==> src/rtl/str_ctrl_pkg.sv <==
// Shared encodings and default tuning for the symbol timing recovery sequencer.
package str_ctrl_pkg;

  typedef enum logic [1:0] {
    ST_IDLE  = 2'b00,
    ST_ACQ   = 2'b01,
    ST_TRACK = 2'b10
  } state_t;

  localparam int DEF_SAMPLE_DIV  = 10;
  localparam int DEF_ER_W        = 32;
  localparam int DEF_LOCK_THRESH = 4096;
  localparam int DEF_ACQ_SYMS    = 256;
  localparam int DEF_LOCK_COUNT  = 64;
  localparam int DEF_LOSS_COUNT  = 16;

  // |er| of a signed er_w-bit value always fits in er_w-1 bits once saturated.
  function automatic int mag_width(input int er_w);
    return er_w - 1;
  endfunction

endpackage

==> src/rtl/str_sequencer_if.sv <==
// Control/status bundle between the STR sequencer and the timing recovery datapath.
interface str_sequencer_if #(
  parameter int ER_W = str_ctrl_pkg::DEF_ER_W
);
  logic                   start;
  logic                   stop;
  logic                   ted_out_en;
  logic signed [ER_W-1:0] er;
  logic                   sample_en;
  logic                   gain_sel;
  logic                   loop_clear;
  logic                   locked;
  logic                   lock_lost;
  logic [1:0]             state;

  modport master (
    output start, stop, ted_out_en, er,
    input  sample_en, gain_sel, loop_clear, locked, lock_lost, state
  );

  modport slave (
    input  start, stop, ted_out_en, er,
    output sample_en, gain_sel, loop_clear, locked, lock_lost, state
  );
endinterface

==> src/rtl/str_lock_detector.sv <==
// Saturating |er| classifier plus symbol/good/bad counters; flags lock and loss
// from post-update counts so the FSM can act on the same ted_out_en cycle.
module str_lock_detector
  import str_ctrl_pkg::*;
#(
  parameter int ER_W        = DEF_ER_W,
  parameter int LOCK_THRESH = DEF_LOCK_THRESH,
  parameter int ACQ_SYMS    = DEF_ACQ_SYMS,
  parameter int LOCK_COUNT  = DEF_LOCK_COUNT,
  parameter int LOSS_COUNT  = DEF_LOSS_COUNT
) (
  input  logic                   clk,
  input  logic                   reset,
  input  logic                   i_idle,
  input  logic                   i_in_acq,
  input  logic                   i_in_track,
  input  logic                   i_clr_acq,
  input  logic                   i_clr_bad,
  input  logic                   i_ted_out_en,
  input  logic signed [ER_W-1:0] i_er,
  output logic                   o_lock_ok,
  output logic                   o_loss_hit
);
  localparam int MW = mag_width(ER_W);
  localparam int SW = $clog2(ACQ_SYMS + 1);
  localparam int GW = $clog2(LOCK_COUNT + 1);
  localparam int BW = $clog2(LOSS_COUNT + 1);

  logic [MW-1:0] w_mag;
  logic          w_good;
  logic [SW-1:0] r_sym, w_sym_nxt;
  logic [GW-1:0] r_good, w_good_nxt;
  logic [BW-1:0] r_bad, w_bad_nxt;

  // Most negative code has all-zero low bits; saturate it to the largest magnitude.
  always_comb begin
    w_mag = i_er[MW-1:0];
    if (i_er[ER_W-1]) begin
      if (i_er[MW-1:0] == '0) w_mag = '1;
      else                    w_mag = (~i_er[MW-1:0]) + MW'(1);
    end
  end

  assign w_good     = (w_mag < MW'(LOCK_THRESH));
  assign w_sym_nxt  = (r_sym == SW'(ACQ_SYMS)) ? r_sym : r_sym + SW'(1);
  assign w_good_nxt = !w_good ? '0 :
                      (r_good == GW'(LOCK_COUNT)) ? r_good : r_good + GW'(1);
  assign w_bad_nxt  = w_good ? '0 :
                      (r_bad == BW'(LOSS_COUNT)) ? r_bad : r_bad + BW'(1);

  assign o_lock_ok  = i_in_acq && i_ted_out_en &&
                      (w_sym_nxt >= SW'(ACQ_SYMS)) && (w_good_nxt == GW'(LOCK_COUNT));
  assign o_loss_hit = i_in_track && i_ted_out_en && (w_bad_nxt == BW'(LOSS_COUNT));

  always_ff @(posedge clk) begin
    if (reset || i_idle || i_clr_acq) begin
      r_sym  <= '0;
      r_good <= '0;
    end else if (i_in_acq && i_ted_out_en) begin
      r_sym  <= w_sym_nxt;
      r_good <= w_good_nxt;
    end
  end

  always_ff @(posedge clk) begin
    if (reset || i_idle || i_clr_bad) r_bad <= '0;
    else if (i_in_track && i_ted_out_en) r_bad <= w_bad_nxt;
  end

endmodule

==> src/rtl/str_sequencer.sv <==
// Symbol timing recovery run-time controller: sample pacing, gain scheduling, lock FSM.
//   state    | meaning
//   ST_IDLE  | loop held clear, no samples consumed
//   ST_ACQ   | wide loop gains, counting toward lock
//   ST_TRACK | narrow loop gains, watching for loss of lock
module str_sequencer
  import str_ctrl_pkg::*;
#(
  parameter int SAMPLE_DIV  = DEF_SAMPLE_DIV,
  parameter int ER_W        = DEF_ER_W,
  parameter int LOCK_THRESH = DEF_LOCK_THRESH,
  parameter int ACQ_SYMS    = DEF_ACQ_SYMS,
  parameter int LOCK_COUNT  = DEF_LOCK_COUNT,
  parameter int LOSS_COUNT  = DEF_LOSS_COUNT
) (
  input logic            clk,
  input logic            reset,
  str_sequencer_if.slave bus
);
  localparam int DW = $clog2(SAMPLE_DIV);

  state_t        r_state, w_next;
  logic [DW-1:0] r_div, w_div_nxt;
  logic          r_sample_en, r_gain_sel, r_loop_clear, r_locked, r_lock_lost;
  logic          w_lock_ok, w_loss_hit;

  str_lock_detector #(
    .ER_W(ER_W), .LOCK_THRESH(LOCK_THRESH), .ACQ_SYMS(ACQ_SYMS),
    .LOCK_COUNT(LOCK_COUNT), .LOSS_COUNT(LOSS_COUNT)
  ) u_lock (
    .clk          (clk),
    .reset        (reset),
    .i_idle       (r_state == ST_IDLE),
    .i_in_acq     (r_state == ST_ACQ),
    .i_in_track   (r_state == ST_TRACK),
    .i_clr_acq    ((r_state != ST_ACQ) && (w_next == ST_ACQ)),
    .i_clr_bad    ((r_state != ST_TRACK) && (w_next == ST_TRACK)),
    .i_ted_out_en (bus.ted_out_en),
    .i_er         (bus.er),
    .o_lock_ok    (w_lock_ok),
    .o_loss_hit   (w_loss_hit)
  );

  // stop overrides everything, including lock/loss decisions in the same cycle.
  always_comb begin
    w_next = r_state;
    case (r_state)
      ST_IDLE:  if (bus.start) w_next = ST_ACQ;
      ST_ACQ:   if (w_lock_ok) w_next = ST_TRACK;
      ST_TRACK: if (w_loss_hit) w_next = ST_ACQ;
      default:  w_next = ST_IDLE;
    endcase
    if (bus.stop) w_next = ST_IDLE;
  end

  // Pacer sits at 0 throughout IDLE so the first ACQ cycle starts a fresh period.
  always_comb begin
    w_div_nxt = '0;
    if ((r_state != ST_IDLE) && (w_next != ST_IDLE) && (r_div != DW'(SAMPLE_DIV - 1)))
      w_div_nxt = r_div + DW'(1);
  end

  always_ff @(posedge clk) begin
    if (reset) begin
      r_state      <= ST_IDLE;
      r_div        <= '0;
      r_sample_en  <= 1'b0;
      r_gain_sel   <= 1'b0;
      r_loop_clear <= 1'b1;
      r_locked     <= 1'b0;
      r_lock_lost  <= 1'b0;
    end else begin
      r_state      <= w_next;
      r_div        <= w_div_nxt;
      r_sample_en  <= (w_next != ST_IDLE) && (w_div_nxt == DW'(SAMPLE_DIV - 1));
      r_gain_sel   <= (w_next == ST_ACQ);
      r_loop_clear <= (w_next == ST_IDLE);
      r_locked     <= (w_next == ST_TRACK);
      r_lock_lost  <= (r_state == ST_TRACK) && (w_next == ST_ACQ);
    end
  end

  assign bus.state      = r_state;
  assign bus.sample_en  = r_sample_en;
  assign bus.gain_sel   = r_gain_sel;
  assign bus.loop_clear = r_loop_clear;
  assign bus.locked     = r_locked;
  assign bus.lock_lost  = r_lock_lost;

endmodule

==> src/flat_wrapper.sv <==
// flat-port wrapper written by rule: the top's interface ports become plain ports
module str_sequencer_flat import str_ctrl_pkg::*;
#(
  parameter int SAMPLE_DIV  = DEF_SAMPLE_DIV,
  parameter int ER_W        = DEF_ER_W,
  parameter int LOCK_THRESH = DEF_LOCK_THRESH,
  parameter int ACQ_SYMS    = DEF_ACQ_SYMS,
  parameter int LOCK_COUNT  = DEF_LOCK_COUNT,
  parameter int LOSS_COUNT  = DEF_LOSS_COUNT
)
  (clk, reset, bus_start, bus_stop, bus_ted_out_en, bus_er, bus_sample_en, bus_gain_sel, bus_loop_clear, bus_locked, bus_lock_lost, bus_state);
  str_sequencer_if #(.ER_W(ER_W)) bus_i ();
  input logic clk;
  input logic reset;
  input wire logic [$bits(bus_i.start)-1:0] bus_start;
  input wire logic [$bits(bus_i.stop)-1:0] bus_stop;
  input wire logic [$bits(bus_i.ted_out_en)-1:0] bus_ted_out_en;
  input wire logic [$bits(bus_i.er)-1:0] bus_er;
  output wire logic [$bits(bus_i.sample_en)-1:0] bus_sample_en;
  output wire logic [$bits(bus_i.gain_sel)-1:0] bus_gain_sel;
  output wire logic [$bits(bus_i.loop_clear)-1:0] bus_loop_clear;
  output wire logic [$bits(bus_i.locked)-1:0] bus_locked;
  output wire logic [$bits(bus_i.lock_lost)-1:0] bus_lock_lost;
  output wire logic [$bits(bus_i.state)-1:0] bus_state;
  assign bus_i.start = bus_start;
  assign bus_i.stop = bus_stop;
  assign bus_i.ted_out_en = bus_ted_out_en;
  assign bus_i.er = bus_er;
  assign bus_sample_en = bus_i.sample_en;
  assign bus_gain_sel = bus_i.gain_sel;
  assign bus_loop_clear = bus_i.loop_clear;
  assign bus_locked = bus_i.locked;
  assign bus_lock_lost = bus_i.lock_lost;
  assign bus_state = bus_i.state;
  str_sequencer #(.SAMPLE_DIV(SAMPLE_DIV), .ER_W(ER_W), .LOCK_THRESH(LOCK_THRESH), .ACQ_SYMS(ACQ_SYMS), .LOCK_COUNT(LOCK_COUNT), .LOSS_COUNT(LOSS_COUNT)) u_core (.clk(clk), .reset(reset), .bus(bus_i));
endmodule
==> config.mk <==
export PLATFORM = ihp-sg13g2
export DESIGN_NAME = str_sequencer_flat
export DESIGN_NICKNAME = d
export VERILOG_FILES = /design/src/rtl/str_ctrl_pkg.sv /design/src/rtl/str_sequencer_if.sv /design/src/rtl/str_lock_detector.sv /design/src/rtl/str_sequencer.sv /design/src/flat_wrapper.sv
export SDC_FILE = /design/constraint.sdc
export NUM_CORES = 1
export LEC_CHECK = 0
export ABC_AREA = 1
export BUFFER_PORTS_ARGS = -buffer_cell sg13g2_buf_2
export CORE_UTILIZATION = 57
export DETAILED_ROUTE_END_ITERATION = 6
export PLACE_DENSITY = 0.88
export SYNTH_ARGS = -nofsm -noshare
export SYNTH_HDL_FRONTEND = slang
export SYNTH_SLANG_ARGS = --single-unit
export TNS_END_PERCENT = 5
==> constraint.sdc <==
create_clock -name clk -period 2.8 [get_ports clk]
set_input_delay 0.28 -clock clk [delete_from_list [all_inputs] [get_ports clk]]
set_output_delay 0.28 -clock clk [all_outputs]
set_load 0.02 [all_outputs]
## Word level (Yosys, flattened, before mapping)

Index checks and enable logic that the tools add are counted.
W data, S select, Z words.

- Flip-flop bits (word level): 32
- Input port bits: 37

- Add/sub/neg operators: 5
- Magnitude comparators: 2
- Equality and inequality tests: 13
- Mux-type cells: 13
- Bitwise gates (word level): 1
- Reduce and logical (&&, ||, !) cells: 19

Operators with widths:

| kind | count |
|---|---|
| $mux W31 | 2 |
| $add A31 B1 Y31 const B | 1 |
| $logic_not A31 Y1 | 1 |
| $lt A31 B13 Y1 const B | 1 |
| $not A31 Y31 | 1 |
| $eq A7 B7 Y1 const B | 2 |
| $mux W7 | 2 |
| $logic_and A1 B1 Y1 | 11 |
| $eq A5 B5 Y1 const B | 2 |
| $mux W5 | 2 |
| $add A9 B1 Y9 const B | 1 |
| $eq A9 B9 Y1 const B | 1 |
| $ge A9 B9 Y1 const B | 1 |
| $mux W9 | 1 |
| $mux W2 | 4 |
| $add A7 B1 Y7 const B | 1 |
| $pmux W2 S3 | 1 |
| $add A5 B1 Y5 const B | 1 |
| $add A4 B1 Y4 const B | 1 |
| $eq A2 B1 Y1 const B | 2 |
| $eq A2 B2 Y1 const B | 2 |
| $eq A4 B4 Y1 const B | 1 |
| $logic_not A2 Y1 | 2 |
| $mux W4 | 1 |
| 5 further kinds | 8 |

## Depth between registers and ports, before layout

Gate-level depths: netlist of run 1.

- Depth in word-level cells: 17
- Gate-level depth with buffers: 25

## Cells and area by module

A second synthesis of run 1 with hierarchy kept.

- Cells, all modules: 285
- Area total of the unflattened synthesis: 3708.6 um^2

By module, submodules not included:

| module | times used | cells each | area each (um^2) |
|---|---|---|---|
| str_lock_detector | 1 | 229 | 2866.7 |
| str_sequencer | 1 | 56 | 841.9 |

## Least setup slack after synthesis of run 1

Ideal clock, no wire load.

- Path type: input-to-reg
- From: input port bus_er[3]
- To: register u_core.u_lock.r_sym[0]
- Library setup time: 0.121 ns
- Arrival: 2.033 ns
- Path slack: 0.646 ns
- Stages on the path: 20
- Path buffers: 2
- Cell sequence: nor2_1 -> and2_1 -> nand4_1 -> nor2b_2 -> nand3_1 -> nand2_2 -> nand4_1 -> xnor2_1 -> nor2_2 -> nand2_2 -> nand2_1 -> nand2_2 -> nor2_1 -> nor2b_1 -> nand2_1 -> nand2_2 -> o21ai_1 -> buf_4 -> buf_16 -> nor2_2

- Longest elaborated chain between the ends: 14

Ends and longest elaborated chain:

| item | RTL line | source |
|---|---|---|
| from (decl) | flat_wrapper.sv:18 | `input wire logic [$bits(bus_i.er)-1:0] bus_er;` |
| $not A31 Y31 | str_lock_detector.sv:40 | `else w_mag = (~i_er[MW-1:0]) + MW'(1);` |
| $add A31 B1 Y31 | str_lock_detector.sv:40 |  |
| $mux W31 | str_lock_detector.sv:39 | `if (i_er[MW-1:0] == '0) w_mag = '1;` |
| $mux W31 * | str_lock_detector.sv:38 | `if (i_er[ER_W-1]) begin` |
| $lt A31 B13 Y1 * | str_lock_detector.sv:44 | `assign w_good = (w_mag < MW'(LOCK_THRESH));` |
| $mux W7 / $mux W5 (equally long branches) | str_lock_detector.sv:46, str_lock_detector.sv:48 |  |
| $eq A7 B7 Y1 / $eq A5 B5 Y1 (equally long branches) | str_lock_detector.sv:52, str_lock_detector.sv:53 |  |
| $logic_and A1 B1 Y1 (on tied branches) | str_lock_detector.sv:52, str_lock_detector.sv:53 |  |
| $mux W2 (on tied branches) | str_sequencer.sv:49, str_sequencer.sv:50 |  |
| $pmux W2 S3 * | str_sequencer.sv:47 | `case (r_state)` |
| $mux W2 * | str_sequencer.sv:53 | `if (bus.stop) w_next = ST_IDLE;` |
| $eq A2 B1 Y1 * | str_sequencer.sv:36 | `.i_clr_acq ((r_state != ST_ACQ) && (w_next == ST_ACQ)),` |
| $logic_and A1 B1 Y1 * | str_sequencer.sv:36 |  |
| $logic_or A1 B1 Y1 * | str_lock_detector.sv:56 | `if (reset \|\| i_idle \|\| i_clr_acq) begin` |
| to (signal assigned) | str_lock_detector.sv:60 | `r_sym <= w_sym_nxt;` |
| to (decl) | str_lock_detector.sv:31 | `logic [SW-1:0] r_sym, w_sym_nxt;` |

Mark *: on every way between the ends. The rest lies on a longest branch, timed or not.
A chain may end at the register's enable or synchronous reset.

## Worst setup path in the final report of run 1

- From: input port bus_er[14]
- To: register u_core.u_lock.r_sym[0]

The elaborated chain is that of the path after synthesis.

==> flow_summary.ini, run 1 <==
[outcome]
run_status = finished, final reports clean

[worst_setup_path]
worst_setup_path_start_kind = input pin
worstPathCellList = buf_2 > nor2_2 > inv_1 > nor2_1 > nand4_1 > nor2b_2 > nand3_1 > nand2_2 > nand4_1 > xnor2_1 > nor2_2 > nand2_2 > nor2_2 > nor2b_1 > nand2_2 > nand2_1 > nand2_1 > nand2_2 > o21ai_1 > buf_1 > nor2_2
worst-r2r-cell-count = 16
slowest_delay_ns = 0.26
cpLargestDelayFamily = simple AND/OR/NAND/NOR gates
crit_type = input pin to flip-flop
critical_path_buffer_and_inverter_count = 3
timing.critical_path.required_ns = 2.89
critPathArrivalTime_ns = 2.45
worst-path-max-fanout = 8
worstSetupPathDepth = 21
endpoint_kind = flip-flop
cp_slowest_cell = nand4_1

[die]
io-pin-count = 44
chipWidth_um = 120
core_area_mm2 = 0.00703
die_h_um = 120
floorplan.tapcells = 0
floorplan.initialDensity_pct = 58.8
rows = 22
design.die.area_mm2 = 0.0144

[drt]
route.final.wire_length_mm = 7.21
metal2Wirelength_mm = 4.21
metal4_length_um = 196
mean_number_of_vias_per_cell = 5.28
detail_route.first_pass.iterations = 4
metal3_wl_mm = 2.80
number_of_violations_reported_at_the_end_of_detailed_routing_iteration_0 = 82
detail_route.drc_violations = 0
detailroute.via_count = 2185
drt-wirelength-per-cell_um = 17.4
remaining_antenna_violation_count_after_routing = 0

[final_layout]
fraction_of_final_layout_cells_with_drive_strength_greater_than_1_pct = 19.6
commonest_non_fill_non_tap_cell_in_the_layout = nand2_1
finalInstanceArea_mm2 = 0.00483
total_nets_final = 451
antenna_cells = 0
layout.cells.non_filler = 414
mostFrequentLayoutCells = nand2_1 (56), inv_1 (43), buf_2 (43)
syn2layout_area_growth_pct = 17.0
layout.core_utilization_pct = 68.8

[sta]
fanout_violations = 0
hold_viol = 0
setup-tns-final_ns = 0
grt_setup_unrepaired = no
finalSetupViolCount = 0
layout_min_cycle_time_ns = 2.35
timing.max_slew.rel_slack_pct = 89.1
timing.final.crit_share_pct = 84.1
clock-skew-final_ns = 0.00480
post-route-worst-setup-slack_ns = 0.446
max_slew.worst_pin.slew_ns = 0.273
achievable-frequency_mhz = 425
max_slew_vio_count = 0

[yosys]
synth.yosys.warnings = 1
yosysSeqAreaShare_pct = 35.6
syn_area_per_cell_um2 = 12.5
ys.flop_type = dfrbpq_1
netlist_area_mm2 = 0.00413
synth.ff_latch_count = 30
synth_cell_type_count = 27
post_synth_inst_count = 330

[power]
ir_drop_mv = 1.86
cellLeakagePower_nw = 153
power_density_mw_per_mm2 = 181

[clock_tree]
cts_hold_buffers = 0
cts_repair_resized_insts = 0
tritoncts = built
cts_max_path_buffers = 2
insertion_delay_ns = 0.21
postCtsSetupRepairBufs = 0
cts.sink_count = 30
numCtsBuffers = 9
cts_max_level = 3
cts_root_buffer = buf_4
clkTransAtPathRegs_ns = 0.04

[placed_design]
place_ws_ns = 0.236
place.gp.congestion = 0.463
placement_cell_area_mm2 = 0.00469
post-place-cells = 403
place_hpwl_mm = 5.91
io_buffers = 43

[global_route]
grt.total_usage_pct = 7.16
pin_count_of_the_biggest_net_entering_global_routing = 9
grt_remaining_overflow = 0
number_of_antenna_violations_at_the_first_check_in_global_routing = 0
first_global_vias = 2212
grt_first_pass_wirelength_mm = 12.0

[min_path]
hold_crit_path_type = input pin to flip-flop
holdPathStages = 2

[flow_run]
cap_viol_max_count = 0
-- cells in the mapped netlist, types with 2 or more instances --
cell type   n  area (µm²)
nand2_1    56         406
inv_1      41         223
nor2_1     34         247
dfrbpq_1   30        1470
nand3_1    26         236
nor2_2     18         196
o21ai_1    18         163
xnor2_1    17         247
a21oi_1    15         136
nor2b_1    15         136
nand4_1    12         131
nor3_1     11        99.8
nand2_2     8        87.1
buf_1       4        29.0
nand2b_1    4        36.3
nor4_1      4        43.5
and3_1      3        38.1
xor2_1      3        43.5
nand3b_1    2        25.4
nor2b_2     2        25.4
-- stage by stage --
step                total power, mW  hold WS (ns)
finish                        0.874         0.240
global route                  0.909         0.234
CTS                           0.879         0.235
detailed placement            0.662         0.310
global placement              0.660         0.305
floorplan                     0.632         0.287
-- final cells by class --
type                    count  area, µm²
clock buffers               9        131
clock inverters             2       10.9
fillers                   376       2190
inverters                  41        223
multi-input cells         251       2330
flip-flops and latches     30       1470
tie cells                  30        218
repair buffers             51        448
-- per-layer routing --
layer	track usage, %	vias to the layer above	share of wire [%]
Metal3	10.0	42	39
Metal4	0.132	0	2.7
Metal2	19.7	918	58
Metal1	-	1225	-
Metal5	0	-	0
-- worst paths after layout --
kind / startpoint / slack, ns / to
setup reg to reg: u_core.u_lock.r_good[0]$_SDFFE_PP0P_ / 0.89 / u_core.u_lock.r_sym[0]$_SDFFE_PP0P_
hold / removal: reset / 0.24 / u_core.bus.lock_lost$_SDFF_PP0_
hold reg to reg: u_core.u_lock.r_bad[2]$_SDFFE_PP0P_ / 0.32 / u_core.u_lock.r_bad[2]$_SDFFE_PP0P_
setup / recovery: bus_er[14] / 0.45 / u_core.u_lock.r_sym[0]$_SDFFE_PP0P_
-- sequential cells by signal, indices dropped and copies added (netlist names) --
signal,flops
u_core.u_lock.r_good,7
u_core.bus.lock_lost,1
u_core.u_lock.r_sym,9
u_core.bus.state,1
u_core.bus.sample_en,1
u_core.u_lock.r_bad,5
u_core.r_div,4
u_core.bus.loop_clear,1
u_core.bus.locked,1
-- kinds of logic (layout without fill, tap and decap cells) --
kind of cell / Yosys count / in the layout / synth area share (%)
and+or+nand+nor: 196 / 196 / 41.6
buffers and inverters: 48 / 103 / 7.78
DFF: 30 / 30 / 35.6
AOI/OAI and AO/OA: 35 / 35 / 7.86
other: 1 / 30 / 0.176
xor gates and xnor gates: 20 / 20 / 7.03
-- where the power goes --
group	internal [mW]	total, mW	switching [mW]
Clock	0.119	0.217	0.0978
Sequential	0.579	0.580	0.000606
Combinational	0.0321	0.0772	0.0450
(Power assumes the default switching activity.)
==> inputs of run 2 (changes only) <==
Clock period 2.8 ns to 2.4 ns, I/O delays scaled along.
==> run 2 against run 1 <==
Sequential share of layout area down 0.28 points. Wire length shrank 1.9%. First-iteration DRC count is 7.3% higher. Hold slack lost 0.045 ns. Critical path depth unchanged. Final area increased by 0.94%. Clock power up 16%. Setup slack lost 0.23 ns. Count of clock-buffer cells in the layout unchanged. Global-route usage fell by 0.12 points. Critical path type unchanged. Highest routed layer unchanged.
==> flow_summary.ini, run 2 (synthesis gave the netlist of run 1 again) <==
[outcome]
run_status = finished, final reports clean

[global_route]
number_of_antenna_violations_at_the_first_check_in_global_routing = 0
grt_remaining_overflow = 0
pin_count_of_the_biggest_net_entering_global_routing = 9
globalRoute.busiestLayer = Metal2
gr-usage-metal2_pct = 18.5
grt.total_usage_pct = 7.05
first_global_vias = 2159
metal4_usage_pct = 0.166
grt_first_pass_wirelength_mm = 11.7
grt_util_metal3_pct = 10.5

[final_layout]
register_area_mm2 = 0.00147
layout.cells.non_filler = 419
multi_input_combinational_cell_area_mm2 = 0.00233
largest_reg_flops = 9
fillCellCount = 380
registers.top_by_ff_count = u_core.u_lock.r_sym
mostFrequentLayoutCells = nand2_1 (56), buf_2 (44), inv_1 (43)
antenna_cells = 0
total_nets_final = 456
commonest_non_fill_non_tap_cell_in_the_layout = nand2_1
syn2layout_area_growth_pct = 18.1
fraction_of_final_layout_cells_with_drive_strength_greater_than_1_pct = 19.8
finalInstanceArea_mm2 = 0.00488
largestRegisters = u_core.u_lock.r_sym: 9 flops, u_core.u_lock.r_good: 7 flops, u_core.u_lock.r_bad: 5 flops

[worst_setup_path]
endpoint_kind = flip-flop
worst-path-max-fanout = 8
slowest_delay_ns = 0.19
crit_type = input pin to flip-flop
worstPathCellList = buf_2 > nor2_2 > inv_1 > nor2_1 > nand4_1 > nor2b_2 > nand3_1 > nand2_2 > nand4_1 > xnor2_1 > nor2_2 > nand2_2 > nand2_1 > nand2_2 > nor2_1 > nor2b_1 > nand2_1 > nand2_2 > o21ai_1 > buf_4 > nor2b_1
cp_slowest_cell = nand4_1
critPathMostFrequentCell = nand2_2
worst_setup_path_start_kind = input pin
timing.critical_path.required_ns = 2.50
critPathArrivalTime_ns = 2.29

[drt]
drt-wirelength-per-cell_um = 16.9
remaining_antenna_violation_count_after_routing = 0
detailroute.via_count = 2241
route.final.wire_length_mm = 7.07
detail_route.first_pass.iterations = 4
mean_number_of_vias_per_cell = 5.35
number_of_violations_reported_at_the_end_of_detailed_routing_iteration_0 = 88
detail_route.drc_violations = 0

[sta]
fanout_violations = 0
layout_min_cycle_time_ns = 2.19
max_slew.worst_pin.slew_ns = 0.284
clock-skew-final_ns = 0.00333
achievable-frequency_mhz = 457
finalSetupViolCount = 0
setup-tns-final_ns = 0
grt_setup_unrepaired = no
max_slew_vio_count = 0
timing.final.crit_share_pct = 91.2
timing.max_slew.rel_slack_pct = 88.7
hold_viol = 0

[clock_tree]
cts_max_path_buffers = 2
clkTransAtPathRegs_ns = 0.04
cts_repair_resized_insts = 0
cts.sink_count = 30
insertion_delay_ns = 0.21
cts_root_buffer = buf_4
tritoncts = built
numCtsBuffers = 9
cts_max_level = 3

[placed_design]
place_hpwl_mm = 5.82
io_buffers = 43
placement_cell_area_mm2 = 0.00472
post-place-cells = 406
place.gp.congestion = 0.465

[die]
io-pin-count = 44
floorplan.initialDensity_pct = 58.8
floorplan.tapcells = 0
rows = 22
design.die.area_mm2 = 0.0144
core_area_mm2 = 0.00703
die_h_um = 120
chipWidth_um = 120

[flow_run]
cap_viol_max_count = 0

[power]
cellLeakagePower_nw = 150
power_density_mw_per_mm2 = 209
ir_drop_mv = 2.20

[min_path]
hold_crit_path_type = input pin to flip-flop
run 2: cell types whose count changed in the layout (fill, tap and decap cells not counted), sizes merged:
| cell | previous run | this run |
|---|---|---|
| buf | 60 | 65 |
run 2: layout make-up:
class                           instances  area share [%]
Timing Repair Buffer                   56            10.1
Sequential cell                        30            30.1
Inverter                               41            4.58
Clock inverter                          2           0.223
Clock buffer                            9            2.68
Multi-Input combinational cell        251            47.8
Tie cell                               30            4.46
run 2: per-stage QoR:
stage	utilization [%]	hold slack [ns]	total power, mW	worst slack, ns
4_1_cts	69.2	0.187	1.02	0.204
5_1_grt	69.4	0.181	1.06	0.0204
6_report	69.4	0.195	1.02	0.212
3_5_place_dp	67.2	0.304	0.773	-0.0186
2_1_floorplan	-	0.287	0.738	0.286
3_3_place_gp	67.2	0.304	0.771	0.0646
run 2: what timing repair did:
action                                  in CTS  in global routing
setup buffers                                0                  2
endpoints found under the setup margin       0                  8
hold buffers                                 0                  0
run 2: final timing paths:
check	startpoint	endpoint	slack (ns)	depth (start not counted)
setup / recovery	bus_er[14]	u_core.u_lock.r_good[3]$_SDFFE_PP0P_	0.21	21
hold / removal	reset	u_core.bus.lock_lost$_SDFF_PP0_	0.20	2
setup reg to reg	u_core.u_lock.r_good[0]$_SDFFE_PP0P_	u_core.u_lock.r_bad[0]$_SDFFE_PP0P_	0.53	14
hold reg to reg	u_core.u_lock.r_bad[2]$_SDFFE_PP0P_	u_core.u_lock.r_bad[2]$_SDFFE_PP0P_	0.31	2
run 2: report_power, final:
part	switching [mW]	internal, mW
Sequential	0.000751	0.676
Clock	0.113	0.139
Combinational	0.0529	0.0384
Total	0.166	0.854
run 2: per-layer routing:
metal | vias up | routed length [µm]
Metal5 | - | 0
Metal4 | 0 | 277
Metal3 | 47 | 2900
Metal2 | 956 | 3890
Metal1 | 1238 | -
run 2: worst max-delay path: cells and delay by family:
kind            cells  cell delay [ns]
xor+xnor            1             0.13
simple gates       16             1.41
compound gates      1             0.19
buf+inv             3             0.30
==> inputs of run 3 (changes only) <==
Settings changed: ABC_AREA 1 to default, CORE_ASPECT_RATIO from default to 0.75, CORE_UTILIZATION 57 to 56, GPL_TIMING_DRIVEN from default to 0.
==> run 3 against run 2 <==
Clock power barely moved. Final cell count fell by 21%. Synthesized cell count fell by 26%. Combinational power fell by 28%. Largest cell class unchanged. First-iteration DRC count did not move.
==> flow_summary.ini, run 3 <==
[sta]
max_slew_vio_count = 0
fanout_violations = 0
timing.max_slew.rel_slack_pct = 87.7
post-route-worst-setup-slack_ns = 0.598
setup-tns-final_ns = 0
grt_setup_unrepaired = no
layout_min_cycle_time_ns = 1.80
achievable-frequency_mhz = 555
hold_viol = 0
max_slew.worst_pin.slew_ns = 0.309
finalSetupViolCount = 0
clock-skew-final_ns = 0.00413
timing.final.crit_share_pct = 75.1

[final_layout]
largestRegisters = u_core.u_lock.r_sym: 9 flops, u_core.u_lock.r_good: 7 flops, u_core.u_lock.r_bad: 5 flops
syn2layout_area_growth_pct = 21.0
antenna_cells = 0
registers.top_by_ff_count = u_core.u_lock.r_sym
layout.cells.non_filler = 331
largest_reg_flops = 9
fraction_of_final_layout_cells_with_drive_strength_greater_than_1_pct = 22.4
commonest_non_fill_non_tap_cell_in_the_layout = buf_2
mostFrequentLayoutCells = buf_2 (44), dfrbpq_1 (30), tiehi (30)
layout.core_utilization_pct = 70.0
total_nets_final = 368

[min_path]
hold_crit_path_type = input pin to flip-flop

[drt]
metal4_length_um = 266
drt-wirelength-per-cell_um = 20.1
detailroute.via_count = 1910
detail_route.first_pass.iterations = 4
metal2Wirelength_mm = 3.46
mean_number_of_vias_per_cell = 5.77
number_of_violations_reported_at_the_end_of_detailed_routing_iteration_0 = 88
detail_route.drc_violations = 0
route.final.wire_length_mm = 6.64
remaining_antenna_violation_count_after_routing = 0
metal3_wl_mm = 2.90

[yosys]
synth_cell_type_count = 35
ys.flop_type = dfrbpq_1
synth_top_cell_by_area = dfrbpq_1
yosys-top-cells-area = dfrbpq_1 (40%), nor2_1 (5.0%), a21oi_1 (4.5%)
netlist_area_mm2 = 0.00367
synthDominantCellAreaShare_pct = 40.1
post_synth_inst_count = 244
synth.yosys.warnings = 1
yosysSeqAreaShare_pct = 40.1
synth.ff_latch_count = 30
synth_common_cells = dfrbpq_1 (30), nor2_1 (25), a21oi_1 (18), nand2_1 (18), o21ai_1 (16)
synth_most_common_cell = dfrbpq_1
syn_area_per_cell_um2 = 15.0

[worst_setup_path]
critPathArrivalTime_ns = 1.89
timing.critical_path.required_ns = 2.49
crit_type = input pin to flip-flop
worst_setup_path_start_kind = input pin
worst-path-max-fanout = 8
endpoint_kind = flip-flop

[placed_design]
post-place-cells = 320
io_buffers = 43
place_ws_ns = 0.384
place.gp.congestion = 0.580
place_hpwl_mm = 5.32

[clock_tree]
cts.sink_count = 30
cts_repair_resized_insts = 0
numCtsBuffers = 9
cts_hold_buffers = 0
cts_max_path_buffers = 2
cts_max_level = 3
insertion_delay_ns = 0.21
cts_root_buffer = buf_4
tritoncts = built
postCtsSetupRepairBufs = 0
clkTransAtPathRegs_ns = 0.03

[power]
power.combinational.fraction_pct = 6.6
clock_power_share_pct = 25.5
power.net_switching_mw = 0.154
cellLeakagePower_nw = 138
power_density_mw_per_mm2 = 225
power.switching_fraction_pct = 15.4
pwr-share-seq_pct = 67.8
p_int_mw = 0.844
post-layout-total-power_mw = 0.998
ir_drop_mv = 1.94

[global_route]
first_global_vias = 1967
grt.total_usage_pct = 7.28
number_of_antenna_violations_at_the_first_check_in_global_routing = 0
grt_remaining_overflow = 0
pin_count_of_the_biggest_net_entering_global_routing = 9
grt_first_pass_wirelength_mm = 11.1

[flow_run]
cap_viol_max_count = 0

[die]
floorplan.tapcells = 0
design.die.area_mm2 = 0.0135
chipWidth_um = 128
io-pin-count = 44
core_area_mm2 = 0.00634
floorplan.initialDensity_pct = 57.8
die_h_um = 105
rows = 18

[outcome]
run_status = finished, final reports clean
## run 3: cell count changes in the layout (fill, tap and decap cells not counted), moves of 7 or more
cell     delta
nor2_2      -9
nand4_1     -8
nor2_1      -9
nand2_1    -38
a21o_1      +7
nand3_1    -18
xnor2_1    -11
inv_1      -30
nor2b_1    -10
nand2_2     -8
## run 3: final timing paths
| kind | startpoint | to | slack, ns | cells after the start |
|---|---|---|---|---|
| worst min register to register | u_core.r_div[1]$_SDFF_PP0_ | u_core.bus.sample_en$_SDFF_PP0_ | 0.28 | 1 |
| worst min-delay path | bus_start | u_core.bus.loop_clear$_SDFF_PP1_ | 0.24 | 4 |
| worst max register to register | u_core.bus.locked$_SDFF_PP0_ | u_core.u_lock.r_sym[2]$_SDFFE_PP0P_ | 0.74 | 10 |
| worst max-delay path | bus_er[12] | u_core.u_lock.r_sym[2]$_SDFFE_PP0P_ | 0.60 | 12 |
## run 3: cell type report
type / count / area [µm²]
clock buffer: 9 / 131
sequential: 30 / 1470
buffer: 8 / 107
multi-input combinational: 194 / 2020
inverter: 11 / 59.9
timing repair buffer: 47 / 419
fill: 308 / 1900
tie: 30 / 218
clock inverter: 2 / 10.9
## run 3: cell families after synthesis
family / count (synthesis) / synth area share (%)
compound gates: 49 / 13.7
xor+xnor: 14 / 5.54
buf+inv: 19 / 4.55
flops: 30 / 40.1
mux: 2 / 0.990
other cells: 1 / 0.198
simple gates: 129 / 34.9
## run 3: worst max-delay path, stage by stage
cell and delay (ns):
buf_2 0.07, nor4_2 0.16, and4_1 0.21, buf_8 0.09
mux2_1 0.15, a221oi_1 0.16, nand4_1 0.14, buf_4 0.12
a21o_2 0.16, buf_8 0.09, buf_1 0.20, nor2_2 0.09
## run 3: per-layer routing
layer   share of wire, %  GRT usage, %
Metal5             0.030             0
Metal4               4.0         0.528
Metal2                52          18.0
Metal3                44          11.4
## run 3: power groups by stage
stage / clock network [mW] / logic (mW) / registers [mW]
floorplan: 0 / 0.0283 / 0.686
global route: 0.282 / 0.0731 / 0.676
detailed placement: 0 / 0.0644 / 0.684
finish: 0.255 / 0.0660 / 0.677
CTS: 0.262 / 0.0646 / 0.677
global placement: 0 / 0.0614 / 0.685
## run 3: through the flow
step | area [µm²] | hold slack (ns)
6_report | 4440 | 0.242
5_1_grt | 4440 | 0.240
4_1_cts | 4440 | 0.231
3_5_place_dp | 4290 | 0.264
3_3_place_gp | 4270 | 0.259
2_1_floorplan | 3880 | 0.252
